[src/rtl/key_conditioner.sv]
// key_conditioner: multi-channel push-button / switch conditioner.
// Each channel runs a 2-flop synchroniser, a counter debouncer, a
// level/edge output selector and an optional hold-to-repeat timer.
module key_conditioner #(
   parameter int unsigned CH_NUM     = 4,
   parameter int unsigned DEB_MAX    = 1000000,
   parameter int unsigned DEB_CNT_W  = 20,
   parameter int unsigned REP_DELAY  = 25000000,
   parameter int unsigned REP_PERIOD = 5000000,
   parameter int unsigned REP_CNT_W  = 25,
   parameter logic        IDLE_LEVEL = 1'b1
) (
   input  logic                clk,
   input  logic                rst_n,
   input  logic [CH_NUM-1:0]   trigger,
   input  logic [2*CH_NUM-1:0] mode,
   input  logic [CH_NUM-1:0]   repeat_en,
   output logic [CH_NUM-1:0]   stable,
   output logic [CH_NUM-1:0]   out
);

   typedef enum logic [1:0] {
      MODE_LEVEL = 2'b00,
      MODE_RISE  = 2'b01,
      MODE_FALL  = 2'b10,
      MODE_BOTH  = 2'b11
   } mode_e;

   localparam logic [DEB_CNT_W-1:0] DEB_LAST = DEB_CNT_W'(DEB_MAX - 1);
   localparam logic [REP_CNT_W-1:0] DLY_LAST = REP_CNT_W'(REP_DELAY - 1);
   localparam logic [REP_CNT_W-1:0] PER_LAST = REP_CNT_W'(REP_PERIOD - 1);

   if (DEB_MAX < 1) begin : g_bad_deb_max
      $error("key_conditioner: DEB_MAX must be >= 1");
   end
   if (REP_DELAY < 2) begin : g_bad_rep_delay
      $error("key_conditioner: REP_DELAY must be >= 2");
   end
   if (REP_PERIOD < 1) begin : g_bad_rep_period
      $error("key_conditioner: REP_PERIOD must be >= 1");
   end
   if ((DEB_MAX >> DEB_CNT_W) != 0) begin : g_bad_deb_w
      $error("key_conditioner: DEB_CNT_W too narrow for DEB_MAX");
   end
   if (((REP_DELAY - 1) >> REP_CNT_W) != 0 || ((REP_PERIOD - 1) >> REP_CNT_W) != 0) begin : g_bad_rep_w
      $error("key_conditioner: REP_CNT_W too narrow for repeat timing");
   end

   for (genvar i = 0; i < CH_NUM; i++) begin : g_ch
      logic                 s1;
      logic                 s2;
      logic                 stb;
      logic                 out_r;
      logic [DEB_CNT_W-1:0] deb_cnt;
      logic [REP_CNT_W-1:0] rep_cnt;
      logic                 rep_phase;
      mode_e                md;
      mode_e                mode_q;
      logic                 accept;
      logic                 stb_nxt;
      logic                 rose;
      logic                 fell;
      logic                 act_lvl;
      logic                 rep_clr;
      logic                 rep_run;
      logic                 rep_hit;
      logic                 rep_pulse;

      assign md      = mode_e'(mode[2*i +: 2]);
      assign accept  = (s2 != stb) && (deb_cnt == DEB_LAST);
      assign stb_nxt = accept ? s2 : stb;
      assign rose    = accept & s2;
      assign fell    = accept & ~s2;

      // Repeat runs only while the post-edge level is the active one and the
      // channel configuration is unchanged since the previous cycle; the press
      // edge itself restarts the timer so it can never coincide with a repeat.
      assign act_lvl   = (md == MODE_RISE);
      assign rep_clr   = !repeat_en[i] || !(md == MODE_RISE || md == MODE_FALL) || (md != mode_q);
      assign rep_run   = !rep_clr && (stb_nxt == act_lvl) && !accept;
      assign rep_hit   = rep_phase ? (rep_cnt == PER_LAST) : (rep_cnt == DLY_LAST);
      assign rep_pulse = rep_run & rep_hit;

      assign stable[i] = stb;
      assign out[i]    = out_r;

      // Two-stage synchroniser for the asynchronous pin.
      always_ff @(posedge clk or negedge rst_n) begin
         if (!rst_n) begin
            s1 <= IDLE_LEVEL;
            s2 <= IDLE_LEVEL;
         end else begin
            s1 <= trigger[i];
            s2 <= s1;
         end
      end

      // Debouncer: accept a new level after DEB_MAX consecutive differing samples.
      always_ff @(posedge clk or negedge rst_n) begin
         if (!rst_n) begin
            stb     <= IDLE_LEVEL;
            deb_cnt <= '0;
         end else begin
            stb <= stb_nxt;
            if (s2 == stb || accept) begin
               deb_cnt <= '0;
            end else begin
               deb_cnt <= deb_cnt + DEB_CNT_W'(1);
            end
         end
      end

      // Hold-to-repeat timer: initial delay phase, then periodic phase.
      always_ff @(posedge clk or negedge rst_n) begin
         if (!rst_n) begin
            rep_cnt   <= '0;
            rep_phase <= 1'b0;
            mode_q    <= MODE_LEVEL;
         end else begin
            mode_q <= md;
            if (!rep_run) begin
               rep_cnt   <= '0;
               rep_phase <= 1'b0;
            end else if (rep_hit) begin
               rep_cnt   <= '0;
               rep_phase <= 1'b1;
            end else begin
               rep_cnt <= rep_cnt + REP_CNT_W'(1);
            end
         end
      end

      // Registered output selected by the channel mode.
      always_ff @(posedge clk or negedge rst_n) begin
         if (!rst_n) begin
            out_r <= 1'b0;
         end else begin
            unique case (md)
               MODE_LEVEL: out_r <= stb;
               MODE_RISE:  out_r <= rose | rep_pulse;
               MODE_FALL:  out_r <= fell | rep_pulse;
               MODE_BOTH:  out_r <= rose | fell;
               default:    out_r <= 1'b0;
            endcase
         end
      end
   end

endmodule

[config.mk]
export PLATFORM = asap7
export DESIGN_NAME = key_conditioner
export DESIGN_NICKNAME = d
export VERILOG_FILES = /design/src/rtl/key_conditioner.sv
export SDC_FILE = /design/constraint.sdc
export NUM_CORES = 1
export LEC_CHECK = 0
export ABC_AREA = 1
export BUFFER_PORTS_ARGS = -buffer_cell BUFx2_ASAP7_75t_R
export CAP_MARGIN = 10
export CORE_ASPECT_RATIO = 2
export CORE_MARGIN = 2
export CORE_UTILIZATION = 65
export CORNER = WC
export CTS_BUF_LIST = BUFx2_ASAP7_75t_R BUFx4_ASAP7_75t_R BUFx8_ASAP7_75t_R
export CTS_CLUSTER_DIAMETER = 5
export CTS_CLUSTER_SIZE = 30
export DETAILED_ROUTE_END_ITERATION = 6
export HOLD_SLACK_MARGIN = 10.0
export PLACE_DENSITY = 0.93
export SYNTH_ARGS = -nofsm -noshare
export SYNTH_HDL_FRONTEND = slang
export SYNTH_SLANG_ARGS = --single-unit
[constraint.sdc]
# times in ps, capacitances in fF
create_clock -name clk -period 490 [get_ports clk]
set_input_delay 73.5 -clock clk [delete_from_list [all_inputs] [get_ports clk]]
set_output_delay 73.5 -clock clk [all_outputs]
set_load 1 [all_outputs]
[asap7_excerpts/config.mk]
# Some lines of asap7/config.mk
# The design's config.mk overrides what is set with ?=.
export DONT_USE_CELLS          = *x1p*_ASAP7* *xp*_ASAP7*
export DONT_USE_CELLS          += SDF* ICG*
export IO_PLACER_H             ?= M4
export IO_PLACER_V             ?= M5
export MIN_ROUTING_LAYER       ?= M2
export MIN_CLK_ROUTING_LAYER   ?= M4
export MAX_ROUTING_LAYER       ?= M7
[asap7_excerpts/tech.lef]
# Some lines of asap7/lef/asap7_tech_1x_201209.lef
LAYER M2
  TYPE ROUTING ;
  DIRECTION HORIZONTAL ;
  WIDTH 0.018 ;
  PITCH 0.045 0.036 ;
END M2
LAYER M3
  TYPE ROUTING ;
  DIRECTION VERTICAL ;
  PITCH 0.036 ;
  WIDTH 0.018 ;
END M3
LAYER M4
  TYPE ROUTING ;
  DIRECTION HORIZONTAL ;
  PITCH 0.048 ;
  WIDTH 0.024 ;
END M4
LAYER M5
  TYPE ROUTING ;
  DIRECTION VERTICAL ;
  PITCH 0.048 ;
  WIDTH 0.024 ;
END M5
LAYER M6
  TYPE ROUTING ;
  DIRECTION HORIZONTAL ;
  PITCH 0.064 ;
  WIDTH 0.032 ;
END M6
LAYER M7
  TYPE ROUTING ;
  DIRECTION VERTICAL ;
  PITCH 0.064 ;
  WIDTH 0.032 ;
  TYPE ROUTING ;
  DIRECTION VERTICAL ;
END M7
# Some lines of asap7/lef/asap7sc7p5t_28_R_1x_220121a.lef
SITE asap7sc7p5t
  CLASS CORE ;
  SIZE 0.054 BY 0.270 ;
END asap7sc7p5t
[asap7_excerpts/setRC.tcl]
# Some lines of asap7/setRC.tcl
# kohm/um and fF/um, for estimates until the routed wires are extracted.
set_layer_rc -layer M2 -resistance 4.62311E-02 -capacitance 1.84542E-01
set_layer_rc -layer M3 -resistance 3.63251E-02 -capacitance 1.53955E-01
set_layer_rc -layer M4 -resistance 2.03083E-02 -capacitance 1.89434E-01
set_layer_rc -layer M5 -resistance 1.93005E-02 -capacitance 1.71593E-01
set_layer_rc -layer M6 -resistance 1.18619E-02 -capacitance 1.76146E-01
set_layer_rc -layer M7 -resistance 1.25311E-02 -capacitance 1.47030E-01
set_wire_rc -signal -resistance 3.23151E-02 -capacitance 1.73323E-01
set_wire_rc -clock -resistance 5.13971E-02 -capacitance 1.44549E-01
[asap7_excerpts/cells.lib]
/* Excerpt of the cell library that the flow read, with its values unchanged. It holds, for a
   selection of cell families, the type with the most instances after synthesis of the first run.
   Some cells of the worst setup path after layout of the first run are included. Some of that
   path's arcs have their delay table, in full. Further tables are examples, with their first few
   index points only. Units and nominal conditions, the same in each file, are given once.
   Everything else is left out. */
/* asap7/lib/NLDM/asap7sc7p5t_AO_RVT_SS_nldm_211120.lib.gz */
library (asap7sc7p5t_AO_RVT_SS_nldm_211120) {
  delay_model : table_lookup;
  capacitive_load_unit (1,ff);
  leakage_power_unit : "1pW";
  time_unit : "1ps";
  voltage_unit : "1V";
  input_threshold_pct_fall : 50;
  input_threshold_pct_rise : 50;
  nom_temperature : 100;
  nom_voltage : 0.63;
  output_threshold_pct_fall : 50;
  output_threshold_pct_rise : 50;
  slew_lower_threshold_pct_fall : 10;
  slew_lower_threshold_pct_rise : 10;
  slew_upper_threshold_pct_fall : 90;
  slew_upper_threshold_pct_rise : 90;
  operating_conditions (PVT_0P63V_100C) {
    process : 1;
    temperature : 100;
    voltage : 0.63;
  }
  lu_table_template (delay_template_7x7_x1) {
    variable_1 : input_net_transition;
    variable_2 : total_output_net_capacitance;
  }
  cell (AOI21x1_ASAP7_75t_R) {
    area : 0.11664;
    pin (Y) {
      direction : output;
      function : "(!A1 * !B) + (!A2 * !B)";
      max_capacitance : 23.04;
      timing () {
        related_pin : "A2";
        timing_sense : negative_unate;
        timing_type : combinational;
        cell_rise (delay_template_7x7_x1) {
          index_1 ("5, 10, 20, 40, 80, 160, 320");
          index_2 ("0.36, 0.72, 1.44, 2.88, 5.76, 11.52, 23.04");
          values ( \
            "12.5109, 14.838, 19.4455, 28.5967, 46.8341, 83.2848, 156.095", \
            "13.9075, 16.2542, 20.8773, 30.0598, 48.3105, 84.7338, 157.555", \
            "16.424, 18.8221, 23.4439, 32.6812, 50.951, 87.3792, 160.26", \
            "19.9613, 22.8421, 28.1972, 37.7186, 55.9967, 92.5412, 165.263", \
            "24.6821, 28.2825, 34.9589, 46.445, 66.3129, 102.806, 175.137", \
            "30.551, 35.4307, 43.721, 58.2718, 82.5245, 122.307, 196.061", \
            "38.846, 44.9548, 55.9164, 74.4732, 104.993, 154.73, 236.706" \
          );
        }
      }
    }
    pin (A1) {
      direction : input;
      capacitance : 1.02945;
    }
    pin (A2) {
      direction : input;
      capacitance : 0.885352;
    }
    pin (B) {
      direction : input;
      capacitance : 1.06635;
    }
  }
}
/* asap7/lib/NLDM/asap7sc7p5t_INVBUF_RVT_SS_nldm_220122.lib.gz */
library (asap7sc7p5t_INVBUF_RVT_SS_nldm_211120) {
  cell (INVx1_ASAP7_75t_R) {
    area : 0.04374;
    leakage_power () {
      value : 707.158;
    }
    pin (Y) {
      direction : output;
      function : "!A";
      max_capacitance : 46.08;
    }
    pin (A) {
      direction : input;
      capacitance : 0.578766;
    }
  }
}
/* asap7/lib/NLDM/asap7sc7p5t_OA_RVT_SS_nldm_211120.lib.gz */
library (asap7sc7p5t_OA_RVT_SS_nldm_211120) {
  lu_table_template (delay_template_7x7_x1) {
    variable_1 : input_net_transition;
    variable_2 : total_output_net_capacitance;
  }
  cell (OAI21x1_ASAP7_75t_R) {
    area : 0.11664;
    pin (Y) {
      direction : output;
      function : "(!A1 * !A2) + (!B)";
      max_capacitance : 46.08;
      timing () {
        related_pin : "A2";
        timing_sense : negative_unate;
        timing_type : combinational;
        cell_fall (delay_template_7x7_x1) {
          index_1 ("5, 10, 20, 40, 80, 160, 320");
          index_2 ("0.72, 1.44, 2.88, 5.76, 11.52, 23.04, 46.08");
          values ( \
            "10.9472, 14.1369, 20.4552, 33.0275, 58.1278, 108.28, 208.552", \
            "12.3579, 15.5577, 21.8697, 34.47, 59.5622, 109.704, 209.95", \
            "14.9205, 18.25, 24.5321, 37.1609, 62.2959, 112.46, 212.663", \
            "18.8855, 22.7291, 29.7873, 42.5537, 67.5374, 117.713, 217.985", \
            "24.6344, 29.6402, 38.1555, 52.697, 78.3975, 128.618, 228.891", \
            "32.2809, 39.1273, 50.472, 68.7485, 98.4103, 150.549, 250.888", \
            "42.4295, 51.7722, 67.3985, 91.4847, 128.525, 189.659, 293.727" \
          );
        }
      }
    }
    pin (A1) {
      direction : input;
      capacitance : 1.02824;
    }
    pin (A2) {
      direction : input;
      capacitance : 0.874367;
    }
    pin (B) {
      direction : input;
      capacitance : 1.16756;
    }
  }
}
/* asap7/lib/NLDM/asap7sc7p5t_SEQ_RVT_SS_nldm_220123.lib */
library (asap7sc7p5t_SEQ_RVT_SS_nldm_220123) {
  power_lut_template (passive_power_template_7x1) {
    variable_1 : input_transition_time;
  }
  cell (DFFASRHQNx1_ASAP7_75t_R) {
    area : 0.37908;
    leakage_power () {
      value : 4004.39;
    }
    pin (QN) {
      direction : output;
      function : "IQN";
      max_capacitance : 46.08;
    }
    pin (CLK) {
      direction : input;
      capacitance : 0.433982;
      internal_power () {
        when : "(!D * !RESETN * !SETN * !QN)";
        rise_power (passive_power_template_7x1) {
          index_1 ("5, 10");
          values ( \
            "0.212268, 0.210696" \
          );
        }
      }
    }
    pin (D) {
      direction : input;
      capacitance : 0.527811;
    }
    pin (RESETN) {
      direction : input;
      capacitance : 0.704025;
    }
    pin (SETN) {
      direction : input;
      capacitance : 1.02641;
    }
    ff (IQN,IQNN) {
      clear : "!SETN";
      clocked_on : "CLK";
      next_state : "!D";
      preset : "!RESETN";
    }
  }
}
/* asap7/lib/NLDM/asap7sc7p5t_SIMPLE_RVT_SS_nldm_211120.lib.gz */
library (asap7sc7p5t_SIMPLE_RVT_SS_nldm_211120) {
  cell (AND3x1_ASAP7_75t_R) {
    area : 0.08748;
    leakage_power () {
      value : 1507.8;
    }
    pin (Y) {
      direction : output;
      function : "(A * B * C)";
      max_capacitance : 46.08;
    }
    pin (A) {
      direction : input;
      capacitance : 0.548668;
    }
    pin (B) {
      direction : input;
      capacitance : 0.511133;
    }
    pin (C) {
      direction : input;
      capacitance : 0.510343;
    }
  }
  cell (NAND2x1_ASAP7_75t_R) {
    area : 0.08748;
    leakage_power () {
      value : 1019.9;
    }
    pin (Y) {
      direction : output;
      function : "(!A) + (!B)";
      max_capacitance : 46.08;
    }
    pin (A) {
      direction : input;
      capacitance : 0.924899;
    }
    pin (B) {
      direction : input;
      capacitance : 0.924444;
    }
  }
  cell (NOR2x1_ASAP7_75t_R) {
    area : 0.08748;
    leakage_power () {
      value : 1352.53;
    }
    pin (Y) {
      direction : output;
      function : "(!A * !B)";
      max_capacitance : 46.08;
    }
    pin (A) {
      direction : input;
      capacitance : 0.940205;
    }
    pin (B) {
      direction : input;
      capacitance : 0.955654;
    }
  }
}
# Cells and area after synthesis of the first run, for the excerpt's cell types
[synth_cells_by_type]
columns = ["cell", "n", "total_area_um2"]
rows = [
  ["DFFASRHQNx1", 208, 78.849],
  ["INVx1", 196, 8.573],
  ["NOR2x1", 151, 13.209],
  ["AND3x1", 123, 10.760],
  ["NAND2x1", 117, 10.235],
  ["AOI21x1", 30, 3.499],
  ["OAI21x1", 30, 3.499],
  ["types not in the excerpt (30)", 463, 60.230],
  ["total", 1318, 188.855],
]

# Cell delays on the worst setup path of the routed design of the first run
# With extracted wires. A load is pins plus wire; the timer also models wire resistance, so a delay can differ from the table's value at that load.
[layout_launch]
path_type = "register to register"
launch_clock_arrival_ps = 115.3
[layout_path_arcs]
columns = ["cell", "pins", "edge_in_out", "wire_delay_in_ps", "input_slew_ps", "fanout", "load_fF", "cell_delay_ps"]
rows = [
  ["DFFASRHQNx1", "CLK -> QN", "rise -> fall", 0.0, 34.4, 4, 3.32, 117.5],
  ["INVx1", "A -> Y", "fall -> rise", 0.1, 65.0, 2, 1.82, 35.8],
  ["NOR2x1", "B -> Y", "rise -> fall", 0.1, 43.7, 1, 0.99, 23.3],
  ["NAND2x1", "B -> Y", "fall -> rise", 0.0, 23.3, 1, 1.39, 23.1],
  ["NOR2x1", "B -> Y", "rise -> fall", 0.2, 30.2, 2, 1.64, 23.6],
  ["AND2x2", "B -> Y", "fall -> fall", 0.2, 26.1, 1, 0.94, 34.3],
  ["AOI21x1", "A2 -> Y", "fall -> rise", 0.1, 13.0, 1, 0.98, 18.6],
  ["OAI21x1", "A2 -> Y", "rise -> fall", 0.1, 26.5, 1, 1.19, 18.5],
  ["AOI21x1", "A1 -> Y", "fall -> rise", 0.1, 27.5, 4, 4.85, 46.4],
  ["NAND2x2", "B -> Y", "rise -> fall", 0.8, 81.0, 14, 18.70, 71.7],
  ["AOI21x1", "B -> Y", "fall -> rise", 2.8, 106.4, 1, 0.62, 32.4],
]
[layout_capture]
arrival_ps = 564.9
required_time_ps = 570.9
slack_ps = 6.0

==> results of run 1 <==
==> power breakdown <==
| part | switching (mW) | internal (mW) |
|---|---|---|
| registers | 0.00308 | 0.227 |
| clock network | 0.147 | 0.112 |
| logic | 0.0338 | 0.0150 |
==> layer usage <==
layer  routed length [µm]  part of all wire [%]
M5                     55                   1.7
M3                   2010                    63
M7                      0                     0
M4                    216                   6.8
M2                    914                    29
M6                      0                     0
==> cell usage after synthesis, types with 21 or more instances <==
cell type,n,area (µm²)
NOR2x1,151,13.2
OAI21x1,30,3.50
OA21x2,21,2.14
XOR2x2,56,8.98
AO21x1,38,3.32
NAND2x2,23,3.35
INVx1,196,8.57
DFFASRHQNx1,208,78.8
AND2x2,75,6.56
NOR2x2,32,4.67
AND3x1,123,10.8
AOI21x1,30,3.50
NOR3x1,41,6.58
AND4x1,25,2.55
NAND2x1,117,10.2
==> flip-flops by register name, indices dropped and copies added, names as in the netlist <==
signal	count
g_ch.stb	4
g_ch.rep_phase	4
g_ch.out_r	4
g_ch.deb_cnt	80
g_ch.s1	4
g_ch.s2	4
g_ch.rep_cnt	100
g_ch.mode_q	8
==> tightest hold or removal path, delay by kind of cell <==
family                 cells  cell delay [ps]
buffers and inverters      3               82
==> how the worst max path moves through the flow <==
stage	from	endpoint	slack (ps)	depth (start not counted)
finish	g_ch[0].deb_cnt[7]	g_ch[0].rep_cnt[23]	6	10
global placement	g_ch[1].rep_cnt[1]	g_ch[1].rep_cnt[23]	15	9
detailed placement	g_ch[3].deb_cnt[1]	g_ch[3].deb_cnt[16]	3	9
floorplan	g_ch[0].deb_cnt[15]	g_ch[0].rep_cnt[23]	27	10
CTS	g_ch[0].deb_cnt[16]	g_ch[0].rep_cnt[18]	0.2	8
global route	g_ch[0].deb_cnt[7]	g_ch[0].rep_cnt[23]	-8	10
==> final cells by class <==
class / count / area [µm²] / share of cell area, %
Sequential cell: 208 / 78.8 / 36.7
Inverter: 200 / 8.82 / 4.11
Multi-Input combinational cell: 875 / 96.9 / 45.2
Clock buffer: 18 / 3.15 / 1.47
Tap cell: 176 / 5.13 / 2.39
Timing Repair Buffer: 134 / 10.6 / 4.96
Tie cell: 208 / 9.10 / 4.24
Clock inverter: 11 / 2.03 / 0.944
==> cells by family (layout without fill, tap and decap cells) <==
logic type,count (synthesis),in the layout
xor gates and xnor gates,75,75
DFF,208,208
and+or+nand+nor,671,671
other,1,208
buffers and inverters,234,363
AOI/OAI and AO/OA,129,129
==> what timing repair did <==
item,in CTS,in global routing
endpoints found under the hold margin,84,2
gates resized for setup,2,7
setup buffers,0,5
endpoints found under the setup margin,5,63
pin swaps,0,8
hold buffers,31,2
==> impl_metrics.csv, run 1 <==
group,metric,value,unit
cells_and_area,instances_no_fill,1830,
job,cap_violations,0,
critical_path,path_delay_family,"simple AND/OR/NAND/NOR gates",
critical_path,cp.required,571,ps
placement,placed_cell_area,206,µm²
cells_and_area,drive_above_1_share,26.2,%
clocking,root_buffer,"BUFx8",
worst_hold_path,min_to,"g_ch[2].mode_q[1]",
critical_path,r2r_cells,10,
synthesis,ys.warnings.count,1,
floorplanning,placementRows,88,
placement,place_congestion,0.572,
sta,relSlewSlack,33.5,%
pwr,p_leak,2110,nW
critical_path,critPathMostFrequentCell,"AOI21x1",
global_route,busiest_layer,"M3",
critical_path,cp-start-kind,"flop",
global_route,grt_max_degree,53,
floorplanning,die_w,16.1,µm
drt,drt-vias-per-instance,6.46,
synthesis,syn_inst,1318,
synthesis,yosys.area_share.simple,37.4,%
cells_and_area,antenna_cells,0,
sta,fmaxAchievable,2070,MHz
drt,dr_total_vias,11800,
synthesis,postSynthAreaPerCell,0.143,µm²
drt,ant_nets,0,
drt,drc,0,
clocking,clk_path_buf_depth,3,
cells_and_area,num-fill-cells,1223,
sta,clock_skew,8.50,ps
floorplanning,fp.dieH,28.1,µm
sta,slew_viol_final,0,
sta,fin_ws,5.97,ps
clocking,htreeDepth,1,
synthesis,synth_comb_area_leader,"simple AND/OR/NAND/NOR gates",
critical_path,slowest_stage,"DFFASRHQNx1",
drt,wl_per_cell,1.75,µm
floorplanning,num_io_pins,26,
drt,firstDrtPassIters,4,
synthesis,synth-seq-area-share,41.8,%
drt,drt-initial-drc-count,167,
worst_hold_path,hold_start,"mode[5]",
pwr,power,539,µW
cells_and_area,synthToLayoutAreaGrowth,13.7,%
placement,dp_slack,3.37,ps
sta,setup_tns,0,ps
outcome,outcome,"complete, no violations",
cells_and_area,utilization,75.4,%
sta,hold_slack,15.7,ps
global_route,grt_overflow,0,
synthesis,yosys_register_bits,208,
clocking,cts_made_buffers,17,
critical_path,r2r-start,"g_ch[0].deb_cnt[7]",
worst_hold_path,worstHoldPathCells,3,
drt,wirelength,3200,µm
critical_path,critPathCaptureType,"flop",
synthesis,synth_compound_area_share,7.43,%
sta,hold_viol,0,
global_route,m2_usage,15.2,%
cells_and_area,final_nets,1662,
cells_and_area,layout_common_cells,"DFFASRHQNx1, TIEHIx1, INVx1, NOR2x1, AND3x1",
placement,dp_cells,1763,
cells_and_area,stdcell_area,215,µm²
synthesis,syn_area,189,µm²
critical_path,worstSetupPathType,"flop to flop",
pwr,ir_worst_vdd,1.38,mV
global_route,grt_usage,8.55,%
critical_path,cp.arrival,565,ps
worst_hold_path,hold_path_class,"input port to flop",
synthesis,synth_ff_type,"DFFASRHQNx1",
global_route,grt_use_m3,22.4,%
clocking,cts_tree,"built",
critical_path,rrSetupSlack,6,ps
floorplanning,core,285,µm²
sta,setup_viol_count_final,0,
critical_path,cp_max_fo,14,
sta,grt_setup_unrepaired,"yes",
synthesis,synth-xor-area-share,6.37,%
pwr,powerDensity,2510,mW/mm²
placement,dp_hpwl,2410,µm
global_route,grt_pass1_wl,5320,µm
clocking,clk_latency,117,ps
synthesis,synth-adder-area-share,0,%
critical_path,crit_buf_inv,1,
global_route,grtUsagem4,1.20,%
critical_path,rr_endpoint,"g_ch[0].rep_cnt[23]",
clocking,cts.clk_slew.worst_paths,34,ps
synthesis,synth_cell_types,37,
placement,port_buffers,25,
critical_path,critPathMaxStageDelay,118,ps
sta,period_minus_slack,484,ps
clocking,cts_sinks,208,
floorplanning,dieArea,451,µm²
global_route,grt_pass1_vias,11800,
floorplanning,initial_core_util,66.3,%
sta,fin_crit_sh,98.8,%
synthesis,synthArstFlopShare,100,%
critical_path,path_cells,"INVx1 -> NOR2x1 -> NAND2x1 -> NOR2x1 -> AND2x2 -> AOI21x1 -> OAI21x1 -> AOI21x1 -> NAND2x2 -> AOI21x1",
sta,worst_pin_slew,213,ps
No activity file was read; power rests on OpenSTA's default activity.
==> run 2: changes to the inputs <==
Settings changed: BUFFER_PORTS_ARGS -buffer_cell BUFx2_ASAP7_75t_R to -buffer_cell BUFx3_ASAP7_75t_R.
==> run 2 against run 1 <==
Against the previous run:
- worst hold slack got worse by 0.11 ps
- highest routed layer unchanged
- cell count up 0.98%
- final area increased by 1.2%
- largest cell class unchanged
- non-clock buffer count grew 15
- critical path depth up 1
==> impl_metrics.csv, run 2 (synthesized netlist as in run 1, its figures left out) <==
group,metric,value,unit
floorplanning,initial_core_util,66.3,%
critical_path,worstSetupPathType,"flop to flop",
worst_hold_path,hold_path_class,"input port to flop",
cells_and_area,layout_common_cells,"DFFASRHQNx1, TIEHIx1, INVx1, NOR2x1, AND3x1",
cells_and_area,utilization,76.3,%
clocking,htreeDepth,1,
sta,hold_slack,15.6,ps
critical_path,r2r_cells,11,
sta,fin_crit_sh,97.6,%
worst_hold_path,min_to,"g_ch[1].mode_q[0]",
cells_and_area,stdcell_area,217,µm²
pwr,p_leak,2150,nW
floorplanning,core,285,µm²
sta,setup_viol_count_final,0,
clocking,cts.clk_slew.worst_paths,32,ps
cells_and_area,final_nets,1678,
drt,dr_total_vias,12300,
floorplanning,fp.dieH,28.1,µm
floorplanning,dieArea,451,µm²
drt,wirelength,3440,µm
sta,setup_tns,0,ps
clocking,cts_made_buffers,18,
drt,wl_per_cell,1.86,µm
drt,firstDrtPassIters,4,
cells_and_area,regMostFlops,"g_ch.rep_cnt",
drt,drt-vias-per-instance,6.63,
critical_path,cp.required,577,ps
clocking,root_buffer,"BUFx8",
critical_path,cp.arrival,566,ps
global_route,grt_overflow,0,
global_route,grt_pass1_vias,12200,
pwr,ir_worst_vdd,1.43,mV
placement,placed_cell_area,206,µm²
global_route,grt_usage,8.95,%
floorplanning,num_io_pins,26,
drt,drt-initial-drc-count,220,
placement,place_congestion,0.587,
placement,port_buffers,25,
sta,hold_viol,0,
global_route,grt_max_degree,39,
cells_and_area,synthToLayoutAreaGrowth,15.0,%
cells_and_area,largest_register_ffs,100,
clocking,clk_latency,118,ps
critical_path,critPathLaunch,"g_ch[0].deb_cnt[2]",
sta,worst_pin_slew,189,ps
drt,ant_nets,0,
critical_path,critPathCaptureType,"flop",
cells_and_area,antenna_cells,0,
sta,slew_viol_final,0,
cells_and_area,num-fill-cells,1151,
critical_path,cp-start-kind,"flop",
sta,fmaxAchievable,2090,MHz
placement,dp_hpwl,2450,µm
global_route,grt_pass1_wl,5540,µm
cells_and_area,instances_no_fill,1848,
critical_path,rrSetupSlack,12,ps
sta,period_minus_slack,478,ps
clocking,cts_sinks,208,
worst_hold_path,hold_start,"mode[2]",
critical_path,r2r-start,"g_ch[0].deb_cnt[2]",
sta,relSlewSlack,40.8,%
job,cap_violations,0,
critical_path,rr_endpoint,"g_ch[0].deb_cnt[19]",
floorplanning,placementRows,88,
cells_and_area,drive_above_1_share,27.0,%
sta,clock_skew,8.85,ps
critical_path,cp_max_fo,5,
outcome,outcome,"complete, no violations",
pwr,powerDensity,2620,mW/mm²
floorplanning,die_w,16.1,µm
cells_and_area,largestRegisters,"g_ch.rep_cnt (100), g_ch.deb_cnt (80), g_ch.mode_q (8)",
clocking,clk_path_buf_depth,3,
clocking,cts_tree,"built",
worst_hold_path,worstHoldPathCells,3,
placement,dp_cells,1761,
drt,drc,0,
[run 2: report_power, final]
group	total, mW	switching, mW	internal (mW)	leakage (nW)
Sequential	0.230	0.00307	0.227	388
Combinational	0.0532	0.0347	0.0168	1670
Clock	0.286	0.163	0.123	93.8
Total	0.569	0.201	0.366	2150
[run 2: critical path, cell delays in order (launching register included)]
cell and delay, ps:
DFFASRHQNx1 110, NOR2x1 38, AND2x4 44, NAND2x2 26, NOR2x2 31, NAND2x2 30, INVx2 25, NAND2x2 33
NOR2x2 30, NAND2x1 34, OAI21x1 22, AOI21x1 21
[run 2: per-stage QoR]
| stage | worst slack (ps) | power, mW |
|---|---|---|
| after floorplan | 26.9 | 0.268 |
| after global placement | 13.7 | 0.282 |
| after detailed placement | 2.86 | 0.283 |
| after CTS | 0.0340 | 0.565 |
| after global routing | -4.38 | 0.585 |
| final | 11.6 | 0.569 |
[run 2: worst max-delay path by stage]
stage,depth (start not counted),slack [ps],endpoint
detailed placement,9,3,g_ch[1].rep_cnt[23]
floorplan,10,27,g_ch[0].rep_cnt[23]
CTS,9,0.03,g_ch[3].rep_cnt[17]
global placement,9,14,g_ch[1].rep_cnt[23]
global route,11,-4,g_ch[1].rep_cnt[15]
finish,11,12,g_ch[0].deb_cnt[19]
[run 2: per-layer routing]
metal  vias up  track usage [%]  wire, µm  share of wire (%)
M1        4644                -         -                  -
M2        6894             15.2       950                 28
M3         651             23.9      2160                 63
M4          69             1.37       248                7.2
M5           0             1.88        76                2.2
M6           0                0         0                  0
M7           -                0         0                  0
[run 2: timing repair]
item,CTS,global route
setup buffers,0,18
hold buffers,36,1
resized for setup,2,6
endpoints found under the hold margin,39,1
pin swaps,0,1
endpoints found under the setup margin,4,62
cloned,0,0
[run 2: layout make-up]
type | instances | area [µm²] | area share, %
clock inverters | 13 | 3.21 | 1.48
inverters | 200 | 8.81 | 4.05
well taps | 176 | 5.13 | 2.36
tie cells | 208 | 9.10 | 4.19
multi-input cells | 875 | 96.9 | 44.6
clock buffers | 19 | 3.32 | 1.53
repair buffers | 149 | 12.0 | 5.52
flip-flops and latches | 208 | 78.8 | 36.3
==> run 3: changes to the inputs <==
Settings changed: SETUP_SLACK_MARGIN set to 50.0.
==> run 3 against run 2 <==
Against the previous run:
- critical path depth decreased by 1
- first-iteration DRC count increased by 37%
- sequential share of layout area decreased by 2.6 points
- fmax decreased by 2.0%
- critical endpoint is now g_ch[0].rep_cnt[5]
==> impl_metrics.csv, run 3 (synthesized netlist as in run 1, its figures left out) <==
group,metric,value,unit
clocking,cts.clk_slew.worst_paths,34,ps
critical_path,crit_buf_inv,3,
pwr,powerDensity,2540,mW/mm²
floorplanning,initial_core_util,66.3,%
placement,dp_slack,10.0,ps
pwr,pwr-share-clk,50.8,%
cells_and_area,layout_common_cells,"DFFASRHQNx1, TIEHIx1, BUFx2, INVx1, NOR2x1",
floorplanning,dieArea,451,µm²
global_route,grt_pass1_wl,5940,µm
clocking,cts_sinks,208,
clocking,cts_tree,"built",
drt,ant_nets,0,
critical_path,path_cells,"INVx1 -> NAND3x1 -> INVx1 -> NAND2x1 -> NOR2x1 -> AOI21x1 -> OAI21x1 -> AOI21x1 -> BUFx3 -> AND3x1",
cells_and_area,largest_register_ffs,100,
sta,clock_skew,15.1,ps
cells_and_area,antenna_cells,0,
drt,drt-vias-per-instance,7.01,
drt,wirelength,4450,µm
global_route,grt_usage,9.68,%
clocking,clk_latency,125,ps
floorplanning,num_io_pins,26,
placement,placed_cell_area,209,µm²
placement,dp_hpwl,2470,µm
critical_path,critPathMaxStageDelay,100,ps
critical_path,cp.arrival,579,ps
sta,grt_setup_unrepaired,"yes",
critical_path,cp_max_fo,7,
job,cap_violations,0,
placement,place_congestion,0.596,
sta,worst_pin_slew,177,ps
placement,dp_cells,1784,
pwr,p_leak,2550,nW
cells_and_area,stdcell_area,234,µm²
pwr,pwr-share-seq,38.7,%
global_route,grt_overflow,0,
sta,period_minus_slack,488,ps
clocking,root_buffer,"BUFx8",
drt,drt-initial-drc-count,302,
cells_and_area,regMostFlops,"g_ch.rep_cnt",
sta,fmaxAchievable,2050,MHz
critical_path,cp.required,581,ps
clocking,clk_path_buf_depth,3,
sta,fin_crit_sh,99.6,%
sta,relSlewSlack,44.6,%
pwr,comb_power_share,10.5,%
critical_path,slowest_stage,"DFFASRHQNx1",
sta,hold_slack,14.4,ps
sta,fin_ws,2.06,ps
floorplanning,core,285,µm²
cells_and_area,synthToLayoutAreaGrowth,23.9,%
floorplanning,die_w,16.1,µm
cells_and_area,largestRegisters,"g_ch.rep_cnt (100), g_ch.deb_cnt (80), g_ch.mode_q (8)",
drt,drc,0,
floorplanning,fp.dieH,28.1,µm
worst_hold_path,hold_path_class,"input port to async pin",
global_route,grt_pass1_vias,12600,
outcome,outcome,"complete, no violations",
sta,hold_viol,0,
global_route,grt_max_degree,70,
critical_path,worstSetupPathType,"flop to flop",
pwr,power.internal,377,µW
clocking,htreeDepth,1,
pwr,ir_worst_vdd,1.32,mV
sta,setup_viol_count_final,0,
drt,wl_per_cell,2.25,µm
critical_path,path_delay_family,"simple AND/OR/NAND/NOR gates",
critical_path,critPathCaptureType,"flop",
clocking,cts_made_buffers,20,
floorplanning,placementRows,88,
cells_and_area,instances_no_fill,1981,
pwr,p_sw_share,36.1,%
critical_path,cp-start-kind,"flop",
placement,port_buffers,25,
pwr,p_sw,215,µW
cells_and_area,drive_above_1_share,35.5,%
drt,firstDrtPassIters,4,
sta,setup_tns,0,ps
drt,dr_total_vias,13900,
cells_and_area,final_nets,1809,
sta,slew_viol_final,0,
run 3: changes by cell type in the layout (fill, tap and decap cells not counted), sizes merged:
| cell | previous run | this run |
|---|---|---|
| BUF | 168 | 298 |
| INV | 205 | 208 |
run 3: stage by stage:
stage	total power [mW]	util, %
final	0.594	82.1
after detailed placement	0.284	73.4
after global routing	0.609	82.1
after CTS	0.584	78.8
after global placement	0.283	73.4
after floorplan	0.269	-
run 3: worst reg2reg max path: cells and delay by family (launching register included):
| family | cells | stage delay (ps) |
|---|---|---|
| and+or+nand+nor | 4 | 146 |
| AOI/OAI and AO/OA | 3 | 109 |
| buffers and inverters | 3 | 103 |
| DFF | 1 | 100 |
run 3: final timing paths:
check / slack [ps] / depth (start not counted) / startpoint / end
setup / recovery: 2 / 10 / g_ch[0].deb_cnt[5] / g_ch[0].rep_cnt[5]
max in group asynchronous: 324 / 5 / rst_n / g_ch[2].s1
setup reg to reg: 2 / 10 / g_ch[0].deb_cnt[5] / g_ch[0].rep_cnt[5]
min in group clk: 27 / 4 / trigger[2] / g_ch[2].s1
hold reg to reg: 63 / 1 / g_ch[2].s1 / g_ch[2].s2
hold / removal: 14 / 4 / rst_n / g_ch[1].s2
run 3: power by group through the flow:
stage / clock [mW] / combinational, mW / sequential [mW]
floorplan: 0 / 0.0319 / 0.237
global placement: 0 / 0.0465 / 0.237
detailed placement: 0 / 0.0470 / 0.237
CTS: 0.299 / 0.0550 / 0.230
global route: 0.314 / 0.0648 / 0.230
finish: 0.302 / 0.0621 / 0.230
run 3: repair_timing:
action / in CTS / in global routing
pin swaps: 25 / 53
hold endpoints to repair: 89 / 0
setup endpoints to repair: 144 / 140
setup buffers: 54 / 61
hold buffers: 40 / 0
cloned: 1 / 5
run 3: routing by layer:
layer,global-route usage [%],wire [µm],up-vias
M3,25.1,2700,1137
M4,1.33,415,127
M1,-,-,4898
M2,17.2,1160,7725
M5,2.30,165,2
M7,0,1,-
M6,0,0,2
run 3: cell type report:
cell class | count | area [µm²]
Tie cell | 208 | 9.10
Multi-Input combinational cell | 875 | 101
Tap cell | 176 | 5.13
Sequential cell | 208 | 78.8
Fill cell | 878 | 50.9
Clock inverter | 16 | 3.37
Timing Repair Buffer | 278 | 24.0
Clock buffer | 20 | 3.50
Inverter | 200 | 9.08
